--- src/rtl/fifo_wr_arbiter.sv ---
`default_nettype none
// ============================================================================
// Module   : fifo_wr_arbiter
// Brief    : Round-robin burst arbiter sharing one FIFO write port among
//            N_REQ producers, with FIFO-full backpressure.
//            Optional source-ID tagging on the write word: FIFO_ARB_TAG_EN.
// Revision : 1.0  initial release
// ============================================================================
module fifo_wr_arbiter #(
    parameter int N_REQ      = 4,
    parameter int WORD_WIDTH = 8,
    parameter int BURST      = 4,
    localparam int IDW       = (N_REQ > 1) ? $clog2(N_REQ) : 1,
`ifdef FIFO_ARB_TAG_EN
    localparam int OW        = WORD_WIDTH + IDW
`else
    localparam int OW        = WORD_WIDTH
`endif
) (
    input  logic                          clk,
    input  logic                          reset,
    input  logic [N_REQ-1:0]              i_req,
    input  logic [N_REQ*WORD_WIDTH-1:0]   i_data,
    input  logic                          i_full,
    output logic [N_REQ-1:0]              o_ack,
    output logic                          o_w_en,
    output logic [OW-1:0]                 o_w_data,
    output logic [N_REQ-1:0]              o_grant,
    output logic                          o_busy
);

    localparam int CW = $clog2(BURST + 1);

    typedef enum logic [0:0] {
        S_IDLE  = 1'b0,
        S_BURST = 1'b1
    } state_t;

    state_t                 r_state;
    state_t                 w_state_nxt;
    logic [IDW-1:0]         r_gid;
    logic [IDW-1:0]         w_gid_nxt;
    logic [IDW-1:0]         r_last;
    logic [IDW-1:0]         w_last_nxt;
    logic [CW-1:0]          r_cnt;
    logic [CW-1:0]          w_cnt_nxt;

    logic [WORD_WIDTH-1:0]  w_words [N_REQ];
    logic                   w_xfer;
    logic                   w_last_word;
    logic [N_REQ-1:0]       w_gid_onehot;
    logic [N_REQ-1:0]       w_ack;
    logic                   w_w_en;
    logic [OW-1:0]          w_w_data;

    for (genvar g = 0; g < N_REQ; g++) begin : g_unpack
        assign w_words[g] = i_data[g*WORD_WIDTH +: WORD_WIDTH];
    end

    // Rotating-priority search starting just after the previous owner.
    function automatic logic [IDW-1:0] f_pick(
        input logic [N_REQ-1:0] req,
        input logic [IDW-1:0]   last
    );
        logic [IDW-1:0] pick;
        logic [IDW-1:0] idx;
        logic           found;
        pick  = '0;
        found = 1'b0;
        for (int d = 1; d <= N_REQ; d++) begin
            idx = IDW'((int'(last) + d) % N_REQ);
            if (!found && req[idx]) begin
                found = 1'b1;
                pick  = idx;
            end
        end
        return pick;
    endfunction

    function automatic logic [N_REQ-1:0] f_onehot(input logic [IDW-1:0] id);
        logic [N_REQ-1:0] v;
        v     = '0;
        v[id] = 1'b1;
        return v;
    endfunction

    assign w_gid_onehot = f_onehot(r_gid);
    assign w_last_word  = (r_cnt == CW'(BURST - 1));
    // Reset gates the write in the same cycle so an aborted burst never leaks a word.
    assign w_xfer       = (r_state == S_BURST) && i_req[r_gid] && !i_full && !reset;

    always_ff @(posedge clk) begin
        if (reset) begin
            r_state <= S_IDLE;
            r_gid   <= '0;
            r_last  <= IDW'(N_REQ - 1);
            r_cnt   <= '0;
        end else begin
            r_state <= w_state_nxt;
            r_gid   <= w_gid_nxt;
            r_last  <= w_last_nxt;
            r_cnt   <= w_cnt_nxt;
        end
    end

    always_comb begin
        w_state_nxt = r_state;
        w_gid_nxt   = r_gid;
        w_last_nxt  = r_last;
        w_cnt_nxt   = r_cnt;
        w_ack       = '0;
        w_w_en      = 1'b0;
        w_w_data    = '0;

        if (w_xfer) begin
            w_ack    = w_gid_onehot;
            w_w_en   = 1'b1;
`ifdef FIFO_ARB_TAG_EN
            w_w_data = {r_gid, w_words[r_gid]};
`else
            w_w_data = w_words[r_gid];
`endif
        end

        case (r_state)
            S_IDLE: begin
                if (|i_req) begin
                    w_gid_nxt   = f_pick(i_req, r_last);
                    w_cnt_nxt   = '0;
                    w_state_nxt = S_BURST;
                end
            end
            S_BURST: begin
                if (w_xfer) begin
                    w_cnt_nxt = r_cnt + CW'(1);
                end
                // A dropped request ends the grant early; full alone never does.
                if ((w_xfer && w_last_word) || !i_req[r_gid]) begin
                    w_state_nxt = S_IDLE;
                    w_last_nxt  = r_gid;
                    w_cnt_nxt   = '0;
                end
            end
            default: begin
                w_state_nxt = S_IDLE;
            end
        endcase
    end

    assign o_ack    = w_ack;
    assign o_w_en   = w_w_en;
    assign o_w_data = w_w_data;
    assign o_busy   = (r_state == S_BURST);
    assign o_grant  = (r_state == S_BURST) ? w_gid_onehot : '0;

endmodule
`default_nettype wire

--- config.mk ---
export PLATFORM = asap7
export DESIGN_NAME = fifo_wr_arbiter
export DESIGN_NICKNAME = d
export VERILOG_FILES = /design/src/rtl/fifo_wr_arbiter.sv
export SDC_FILE = /design/constraint.sdc
export NUM_CORES = 1
export LEC_CHECK = 0
export ABC_AREA = 0
export BUFFER_PORTS_ARGS = -buffer_cell BUFx2_ASAP7_75t_R
export CORE_MARGIN = 2
export CORE_UTILIZATION = 35
export CORNER = WC
export CTS_CLUSTER_SIZE = 30
export DETAILED_ROUTE_END_ITERATION = 12
export HOLD_SLACK_MARGIN = 2.0
export PLACE_DENSITY = 0.74
export SYNTH_ARGS = -nofsm -noshare
export SYNTH_HDL_FRONTEND = slang
export SYNTH_SLANG_ARGS = --single-unit
--- constraint.sdc ---
# times in ps, capacitances in fF
create_clock -name clk -period 525 [get_ports clk]
set_clock_uncertainty 15 [all_clocks]
set_input_delay 26.25 -clock clk [delete_from_list [all_inputs] [get_ports clk]]
set_output_delay 26.25 -clock clk [all_outputs]
set_load 3 [all_outputs]
==> results by group, run 1 <==
Clock tree
  – Hold buffer count at CTS: 1
  – Clock Pin Slew Worst Setup and Hold Paths: 26 ps
  – Later-pin clock latency in the skew report: 57 ps
  – Clock tree buffer depth: 2
  – Post-CTS sizing: 0
  – Clock Tree Root: BUFx2
  – Postcts setup bufs: 0
  – CTS H-Tree Depth: 1
  – Inserted Clock Buffers: 3
  – CTS tree: done
  – Clk sinks: 8

Yosys
  – Commonest cells in the netlist: AO21x1, AND2x2, BUFx2, INVx1
  – Ys async rst share: 0%
  – Largest cells by area after synthesis: AO21x1, DFFHQNx1, AND2x2
  – Post-synthesis net count: 191
  – XOR/XNOR Fraction of Synth Area: 1.090%
  – Simple-Gate Fraction of Synth Area: 34.70%
  – Largest family of logic cells by synthesized area: simple AND/OR/NAND/NOR gates
  – Syn Area/Cell: 0.1056 um2
  – Cells after Synth: 152
  – Adder-cell share of the synthesized area: 0%
  – Area share of the largest cell type after synthesis: 14.71%
  – Synth warn: 1
  – Dominant synthesized flop cell: DFFHQNx1
  – Cell with the most instances after synthesis: AO21x1
  – #FFs+latches synth: 8
  – Seq/Total Area, Yosys: 14.53%
  – Distinct cells, synth: 29
  – Mapped Area: 16.05 um2
  – Synth area leader: AO21x1
  – Compound-cell area share of the yosys netlist: 33.88%

Routing
  – DR vias/cell: 5.980
  – WL M3: 185 um
  – DRT Pass-1 Iters: 3
  – M4 wire length: 41 um
  – Vias: 1,465
  – ANT nets after route: 0
  – DRC viols: 0
  – Drt initial violations: 33
  – DRT Wirelength: 424 um
  – M2 Routed Length: 144 um
  – Routed WL per cell: 1.731 um

Floorplanning
  – Chip height: 10.77 um
  – Chip Width: 10.77 um
  – Core region area: 43.39 um2
  – Full die area: 116.0 um2
  – Num rows: 24
  – Starting Density: 37.00%
  – IO Pins: 57

Timing
  – Slew margin rel.: 65.98%
  – RSZ-0062 raised after global routing: no
  – Pins Over Slew Limit: 0
  – Slew @ Worst Pin: 108.8 ps
  – Final hold vios: 0
  – Period utilisation layout: 94.81%
  – Post-layout min period: 497.8 ps
  – Total Neg Setup Slack: 0 ps
  – Final Setup Violations: 0
  – Fmax: 2009 MHz

Hold path
  – Worst hold start: reset
  – WHS Endpoint: o_busy
  – Cells on Worst Hold Path: 3
  – Worst hold path class: primary input to flip-flop

Critical path
  – Path type of the worst setup path: flip-flop to output pin
  – Reg-to-reg critical path endpoint: r_cnt[1]
  – Worst setup SP type: flip-flop
  – Capturing element type of the critical path: output pin
  – Crit path max fanout: 14
  – R2R setup slack: 111 ps
  – R2r startpoint: r_gid[1]
  – Crit-path cells: AND2x2 > AOI211x1 > OR3x2 > NOR3x2 > OA211x2 > BUFx2
  – CP bufs+invs: 1
  – Max incr delay on CP: 110 ps
  – CP Data Required Time: 484 ps
  – R2R cell count: 6
  – Family with the most delay on the worst path: simple AND/OR/NAND/NOR gates
  – CP arrival: 457 ps
  – Worst path slowest cell: DFFHQNx1

Placed design
  – IO buf count: 56
  – Final GP Congestion: 0.4997
  – HPWL Detailed: 355.6 um
  – Post-DP Area: 19.93 um2

Run
  – Max Cap Viol: 0

Outcome
  – Status: complete, no violations

Power and ir drop
  – Peak supply drop: 0.5485 mV
  – Leakage: 251.7 nW
  – Pwr Density: 3175 nW/um2
  – Overall power: 64.20 uW

GRT
  – Gr usage total: 4.486%
  – First-pass GRT wire length: 657 um
  – Largest net degree at the start of global routing: 22
  – Vias in the first global route: 1,387
  – Grt ovf: 0

Cells and area
  – Final instance area: 20.22 um2
  – Antenna Cells: 0
  – Share of cells above drive strength 1: 56.85%
  – Layout overhead on the synthesized area: 25.97%
  – NumNets Final: 238
  – Final Util: 46.61%
-- per-stage QoR --
stage | std cells | worst slack (ps) | hold slack [ps]
detailed placement | 241 | 95.87 | 58.44
global placement | 241 | 98.85 | 58.05
global route | 245 | 12.83 | 21.91
finish | 245 | 27.24 | 16.30
floorplan | 152 | 103.6 | 51.06
CTS | 245 | 30.25 | 18.43
-- registers in the layout, indices dropped and copies added (netlist names) --
name    count
o_busy      1
r_cnt       3
r_gid       2
r_last      2
-- cell type report --
type	instances	area, um2
fillers	248	23.17
multi-input cells	111	11.18
repair buffers	61	4.447
flip-flops and latches	8	2.333
well taps	48	1.400
inverters	14	0.6415
clock buffers	3	0.2187
-- worst max path at each step --
stage | startpoint | end | slack (ps) | depth (start not counted)
2_1_floorplan | r_gid[0] | o_w_data[0] | 104 | 7
3_3_place_gp | r_gid[1] | o_w_data[4] | 99 | 6
3_5_place_dp | r_gid[1] | o_w_data[2] | 96 | 6
4_1_cts | r_gid[1] | o_w_data[2] | 30 | 6
5_1_grt | r_gid[1] | o_w_data[3] | 13 | 6
6_report | r_gid[1] | o_w_data[7] | 27 | 6
-- worst register-to-register path: stages, from the launching register on --
cell and delay [ps]:
DFFHQNx1 110, INVx2 34, BUFx2 73, AO21x1 41
AO221x1 48, XOR2x1 36, AND3x1 38
-- kinds of logic after synthesis --
group | Yosys count
AO/OA/AOI/OAI | 50
XOR/XNOR | 1
buffers and inverters | 33
flip-flops | 8
AND/OR/NAND/NOR | 60
-- power by group --
| group | total (mW) | internal [mW] | switching (mW) |
|---|---|---|---|
| Sequential | 0.0186 | 0.0164 | 0.00221 |
| Clock | 0.00956 | 0.00455 | 0.00501 |
| Combinational | 0.0360 | 0.0191 | 0.0166 |
| Total | 0.0642 | 0.0401 | 0.0239 |
-- placed cells by master (no fill, tap or decap) --
cell       n
BUFx2     64
AO21x1    27
AND2x2    20
INVx1     12
AND3x1    11
OR2x2     11
OA211x2   11
DFFHQNx1   8
OR3x1      4
NAND2x1    4
AOI211x1   3
OR4x1      3
OAI21x1    3
INVx2      2
AND4x1     2
NOR2x1     2
OR3x2      1
NOR3x2     1
OR5x1      1
AOI221x1   1
OA31x2     1
AO221x1    1
XOR2x1     1
OA21x2     1
AO22x1     1
AO32x1     1
-- per-layer routing --
layer  GRT usage [%]  up-vias  part of all wire, %
M1                 -      612                    -
M2             8.516      716                   34
M3             8.093       98                   44
M4             1.958       39                  9.7
M5             3.590        0                   13
M6                 0        0                    0
M7                 0        -                    0
(Power assumes the default switching activity.)
==> run 2, diff against run 1 <==
Settings changed: REMOVE_ABC_BUFFERS set to 1.
==> results by group, run 2 (synthesis results as in run 1) <==
Outcome
  – Status: complete, no violations

Power and ir drop
  – Switch share: 36.88% (-0.28 points)
  – Peak supply drop: 0.7645 mV (+39%)
  – Cell internal pwr: 40.09 uW (about the same)
  – Overall power: 63.91 uW (-0.44%)
  – Clk pwr share: 14.6% (-0.3 points)
  – Leakage: 251.7 nW (unchanged)
  – Share of total power in combinational logic: 56.6% (+0.5 points)
  – Flop pwr share: 28.8% (-0.2 points)
  – Pwr Density: 3161 nW/um2 (-0.44%)
  – Sw Pwr: 23.57 uW (-1.2%)

Cells and area
  – Max reg flops: 3 (unchanged)
  – Layout overhead on the synthesized area: 25.97% (unchanged)
  – Register name with the most flops: r_cnt
  – Biggest regs: r_cnt (3), r_gid (2), r_last (2)
  – NumNets Final: 238 (unchanged)
  – Antenna Cells: 0 (unchanged)
  – Commonest non-fill, non-tap cell in the layout: BUFx2
  – Share of cells above drive strength 1: 56.85% (unchanged)
  – Non-filler instance count after layout: 245 (unchanged)
  – Most frequent cells in the layout: BUFx2, AO21x1, AND2x2

Placed design
  – HPWL Detailed: 355.8 um (about the same)
  – Final GP Congestion: 0.5253 (+5.1%)
  – Inst Count DP: 241 (unchanged)
  – IO buf count: 56 (unchanged)

GRT
  – Grt ovf: 0 (unchanged)
  – First-pass GRT wire length: 661 um (+0.61%)
  – Vias in the first global route: 1,337 (-3.6%)
  – Largest net degree at the start of global routing: 24 (+9.1%)
  – Gr usage total: 4.443% (-0.043 points)

Floorplanning
  – Starting Density: 37.00% (unchanged)
  – Core region area: 43.39 um2 (unchanged)
  – Num rows: 24 (unchanged)
  – IO Pins: 57 (unchanged)
  – Full die area: 116.0 um2 (unchanged)
  – Chip Width: 10.77 um (unchanged)
  – Chip height: 10.77 um (unchanged)

Critical path
  – Path type of the worst setup path: flip-flop to output pin
  – Crit path max fanout: 23 (+9)
  – CP arrival: 438 ps (-18 ps)
  – CP Data Required Time: 484 ps (about the same)
  – Worst setup SP type: flip-flop
  – Capturing element type of the critical path: output pin

Routing
  – DRC viols: 0 (unchanged)
  – Routed WL per cell: 1.727 um (-0.24%)
  – Vias: 1,500 (+2.4%)
  – DRT Wirelength: 423 um (-0.24%)
  – ANT nets after route: 0 (unchanged)
  – Drt initial violations: 52 (+58%)
  – DR vias/cell: 6.122 (+2.4%)
  – DRT Pass-1 Iters: 2 (-1)

Timing
  – Period utilisation layout: 91.31% (-3.5 points)
  – Pins Over Slew Limit: 0 (unchanged)
  – Final Setup Violations: 0 (unchanged)
  – Total Neg Setup Slack: 0 ps (unchanged)
  – Final hold vios: 0 (unchanged)
  – Slew margin rel.: 65.08% (-0.90 points)
  – Fmax: 2086 MHz (+3.8%)
  – Min Hold Slack: 17.86 ps (+1.561 ps)
  – Post-layout min period: 479.4 ps (-18.39 ps)
  – RSZ-0062 raised after global routing: no
  – Slew @ Worst Pin: 111.7 ps (+2.879 ps)

Clock tree
  – CTS tree: done
  – Clock Tree Root: BUFx2
  – Clk sinks: 8 (unchanged)
  – Clock Pin Slew Worst Setup and Hold Paths: 24 ps (-2 ps)
  – Later-pin clock latency in the skew report: 55 ps (about the same)
  – CTS H-Tree Depth: 1 (unchanged)
  – Clock tree buffer depth: 2 (unchanged)
  – Postcts setup bufs: 0 (unchanged)
  – Inserted Clock Buffers: 3 (unchanged)

Hold path
  – Worst hold path class: primary input to flip-flop

Run
  – Max Cap Viol: 0 (unchanged)
[run 2: final cells by class]
type                       instances  area (um2)
multi-input combinational        111       11.18
clock buffer                       3      0.2187
tap                               48       1.400
timing repair buffer              61       4.447
sequential                         8       2.333
inverter                          14      0.6415
fill                             251       23.17
[run 2: metal layers]
layer  global-route usage, %  routed length [um]  vias up
M1                         -                   -      613
M2                     8.176                 140      747
M3                     8.175                 192      103
M4                     3.204                  52       37
M5                     2.344                  36        0
M6                         0                   0        0
M7                         0                   0        -
[run 2: path summary, 6_finish.rpt]
kind                            startpoint          end  slack (ps)  cells after the start
worst min register to register    r_cnt[2]     r_cnt[2]          82                      2
worst max-delay path              r_gid[1]  o_w_data[5]          46                      6
worst min-delay path                 reset       o_busy          18                      3
worst max register to register    r_gid[1]     r_cnt[1]         132                      6
[run 2: stage by stage]
step                      setup slack (ps)  instance area, um2  util, %
after detailed placement             109.0               19.93    45.93
after global placement               112.0               19.93    45.93
after floorplan                      2.066               14.16        -
after global routing                 27.99               20.22    46.61
after CTS                            44.20               20.22    46.61
final                                45.63               20.22    46.61
[run 2: repair_timing]
action                                 4_1_cts  5_1_grt
endpoints found under the hold margin        2        0
hold buffers                                 1        0
resized for setup                            0        0
[run 2: worst max-delay path: stages, from the launching register on]
cell      delay [ps]
DFFHQNx1          95
BUFx2             76
AND2x2            52
AO21x1            32
OR2x2             34
OA211x2           52
BUFx2             39
[run 2: power groups by stage]
stage                     registers [mW]  logic, mW  clock network [mW]
after global routing              0.0185     0.0381              0.0101
after CTS                         0.0183     0.0365             0.00944
after floorplan                   0.0204     0.0248                   0
final                             0.0184     0.0362             0.00935
after global placement            0.0188     0.0361                   0
after detailed placement          0.0188     0.0364                   0
==> run 3, diff against run 2 <==
Settings changed: CTS_BUF_LIST set to BUFx4_ASAP7_75t_R BUFx8_ASAP7_75t_R BUFx16f_ASAP7_75t_R.
==> results by group, run 3 (synthesis results as in run 1) <==
Outcome
  – Status: complete, no violations

GRT
  – Vias in the first global route: 1,333 (-0.30%)
  – Gr usage total: 4.480% (+0.037 points)
  – Largest net degree at the start of global routing: 24 (unchanged)
  – Grt ovf: 0 (unchanged)
  – First-pass GRT wire length: 664 um (+0.45%)

Placed design
  – HPWL Detailed: 355.8 um (unchanged)
  – Final GP Congestion: 0.5253 (unchanged)
  – Inst Count DP: 241 (unchanged)
  – IO buf count: 56 (unchanged)

Routing
  – ANT nets after route: 0 (unchanged)
  – DRT Pass-1 Iters: 4 (+2)
  – DR vias/cell: 6.049 (-1.2%)
  – DRT Wirelength: 424 um (+0.24%)
  – M2 Routed Length: 138 um (-1.4%)
  – Vias: 1,482 (-1.2%)
  – Routed WL per cell: 1.731 um (+0.24%)
  – DRC viols: 0 (unchanged)
  – M4 wire length: 52 um (unchanged)
  – WL M3: 196 um (+2.1%)
  – Drt initial violations: 50 (-3.8%)

Clock tree
  – Clk sinks: 8 (unchanged)
  – Clock tree buffer depth: 2 (unchanged)
  – Hold buffer count at CTS: 1 (unchanged)
  – CTS tree: done
  – CTS H-Tree Depth: 1 (unchanged)
  – Clock Tree Root: BUFx4
  – Clock Pin Slew Worst Setup and Hold Paths: 20 ps (-5 ps)
  – Inserted Clock Buffers: 3 (unchanged)
  – Postcts setup bufs: 0 (unchanged)
  – Post-CTS sizing: 0 (unchanged)
  – Later-pin clock latency in the skew report: 66 ps (+11 ps)

Cells and area
  – FILL cells: 252 (+0.40%)
  – Most frequent cells in the layout: BUFx2, AO21x1, AND2x2
  – Commonest non-fill, non-tap cell in the layout: BUFx2
  – Share of cells above drive strength 1: 56.85% (unchanged)
  – Non-filler instance count after layout: 245 (unchanged)
  – Antenna Cells: 0 (unchanged)
  – Max reg flops: 3 (unchanged)
  – Reg area: 2.333 um2 (unchanged)
  – NumNets Final: 238 (unchanged)
  – Multi-input gate area: 11.18 um2 (unchanged)
  – Register name with the most flops: r_cnt
  – Biggest regs: r_cnt (3), r_gid (2), r_last (2)
  – Layout overhead on the synthesized area: 26.52%

Critical path
  – Max incr delay on CP: 94 ps (-2 ps)
  – R2R cell count: 6 (unchanged)
  – CP arrival: 446 ps (+8 ps)
  – Most used cell, CP: BUFx2
  – Family with the most delay on the worst path: buffers and inverters
  – CP bufs+invs: 2 (unchanged)
  – Capturing element type of the critical path: output pin
  – R2r startpoint: r_gid[1]
  – Crit-path cells: BUFx2 > AND2x2 > AO21x1 > OR2x2 > OA211x2 > BUFx2
  – Path type of the worst setup path: flip-flop to output pin
  – Reg-to-reg critical path endpoint: r_cnt[1]
  – Crit path max fanout: 23 (unchanged)
  – R2R setup slack: 133 ps (+2 ps)
  – CP Data Required Time: 484 ps (about the same)
  – Worst setup SP type: flip-flop
  – Worst path slowest cell: DFFHQNx1

Timing
  – Final hold vios: 0 (unchanged)
  – Total Neg Setup Slack: 0 ps (unchanged)
  – Period utilisation layout: 92.88% (+1.6 points)
  – Pins Over Slew Limit: 0 (unchanged)
  – RSZ-0062 raised after global routing: no
  – Slew margin rel.: 65.38% (+0.29 points)
  – Final Setup Violations: 0 (unchanged)
  – Slew @ Worst Pin: 110.8 ps (-0.9358 ps)
  – Fmax: 2051 MHz (-1.7%)
  – Post-layout min period: 487.6 ps (+8.274 ps)

Floorplanning
  – Core region area: 43.39 um2 (unchanged)
  – Full die area: 116.0 um2 (unchanged)
  – Num rows: 24 (unchanged)
  – IO Pins: 57 (unchanged)
  – Starting Density: 37.00% (unchanged)
  – Chip height: 10.77 um (unchanged)
  – Chip Width: 10.77 um (unchanged)

Power and ir drop
  – Leakage: 253.8 nW (+0.84%)
  – Pwr Density: 3320 nW/um2 (+5.0%)
  – Peak supply drop: 0.8393 mV (+9.8%)

Hold path
  – Worst hold start: reset
  – Worst hold path class: primary input to flip-flop
  – WHS Endpoint: o_busy
  – Cells on Worst Hold Path: 3 (unchanged)

Run
  – Max Cap Viol: 0 (unchanged)
==> run 3: per-stage QoR <==
step | cell area, um2 | utilization (%) | setup WS [ps] | power (mW) | hold slack [ps]
floorplan | 14.16 | - | 2.066 | 0.04513 | 4.253
global placement | 19.93 | 45.93 | 112.0 | 0.05488 | 57.48
detailed placement | 19.93 | 45.93 | 109.0 | 0.05517 | 58.02
CTS | 20.31 | 46.81 | 35.48 | 0.06780 | 11.45
global route | 20.31 | 46.81 | 20.75 | 0.07026 | 12.61
finish | 20.31 | 46.81 | 37.36 | 0.06743 | 10.07
==> run 3: worst max path at each step <==
stage	slack [ps]	to	start	depth (start not counted)
floorplan	2	o_ack[0]	r_gid[1]	5
global placement	112	o_w_data[7]	r_gid[1]	6
detailed placement	109	o_w_data[5]	r_gid[1]	6
CTS	35	o_w_data[5]	r_gid[1]	6
global route	21	o_w_data[1]	r_gid[1]	6
finish	37	o_w_data[5]	r_gid[1]	6
==> run 3: area by class of cell <==
| class | count | share of cell area, % |
|---|---|---|
| tap | 48 | 6.892 |
| inverter | 14 | 3.159 |
| multi-input combinational | 111 | 55.06 |
| sequential | 8 | 11.49 |
| clock buffer | 3 | 1.508 |
| timing repair buffer | 61 | 21.90 |
==> run 3: tightest hold or removal path, stage by stage <==
cell and delay (ps):
BUFx2 19, BUFx2 42, AOI211x1 21
==> run 3: metal layers <==
layer	track usage, %	up-vias	share of wire, %
M6	0	0	0
M3	8.311	97	46
M7	0	-	0
M5	2.344	0	8.7
M1	-	613	-
M4	3.204	37	12
M2	8.207	735	33
==> run 3: where the power goes <==
group,switching [mW],internal [mW]
combinational,0.0169,0.0191
clock,0.00480,0.00799
sequential,0.00194,0.0164
total,0.0236,0.0436
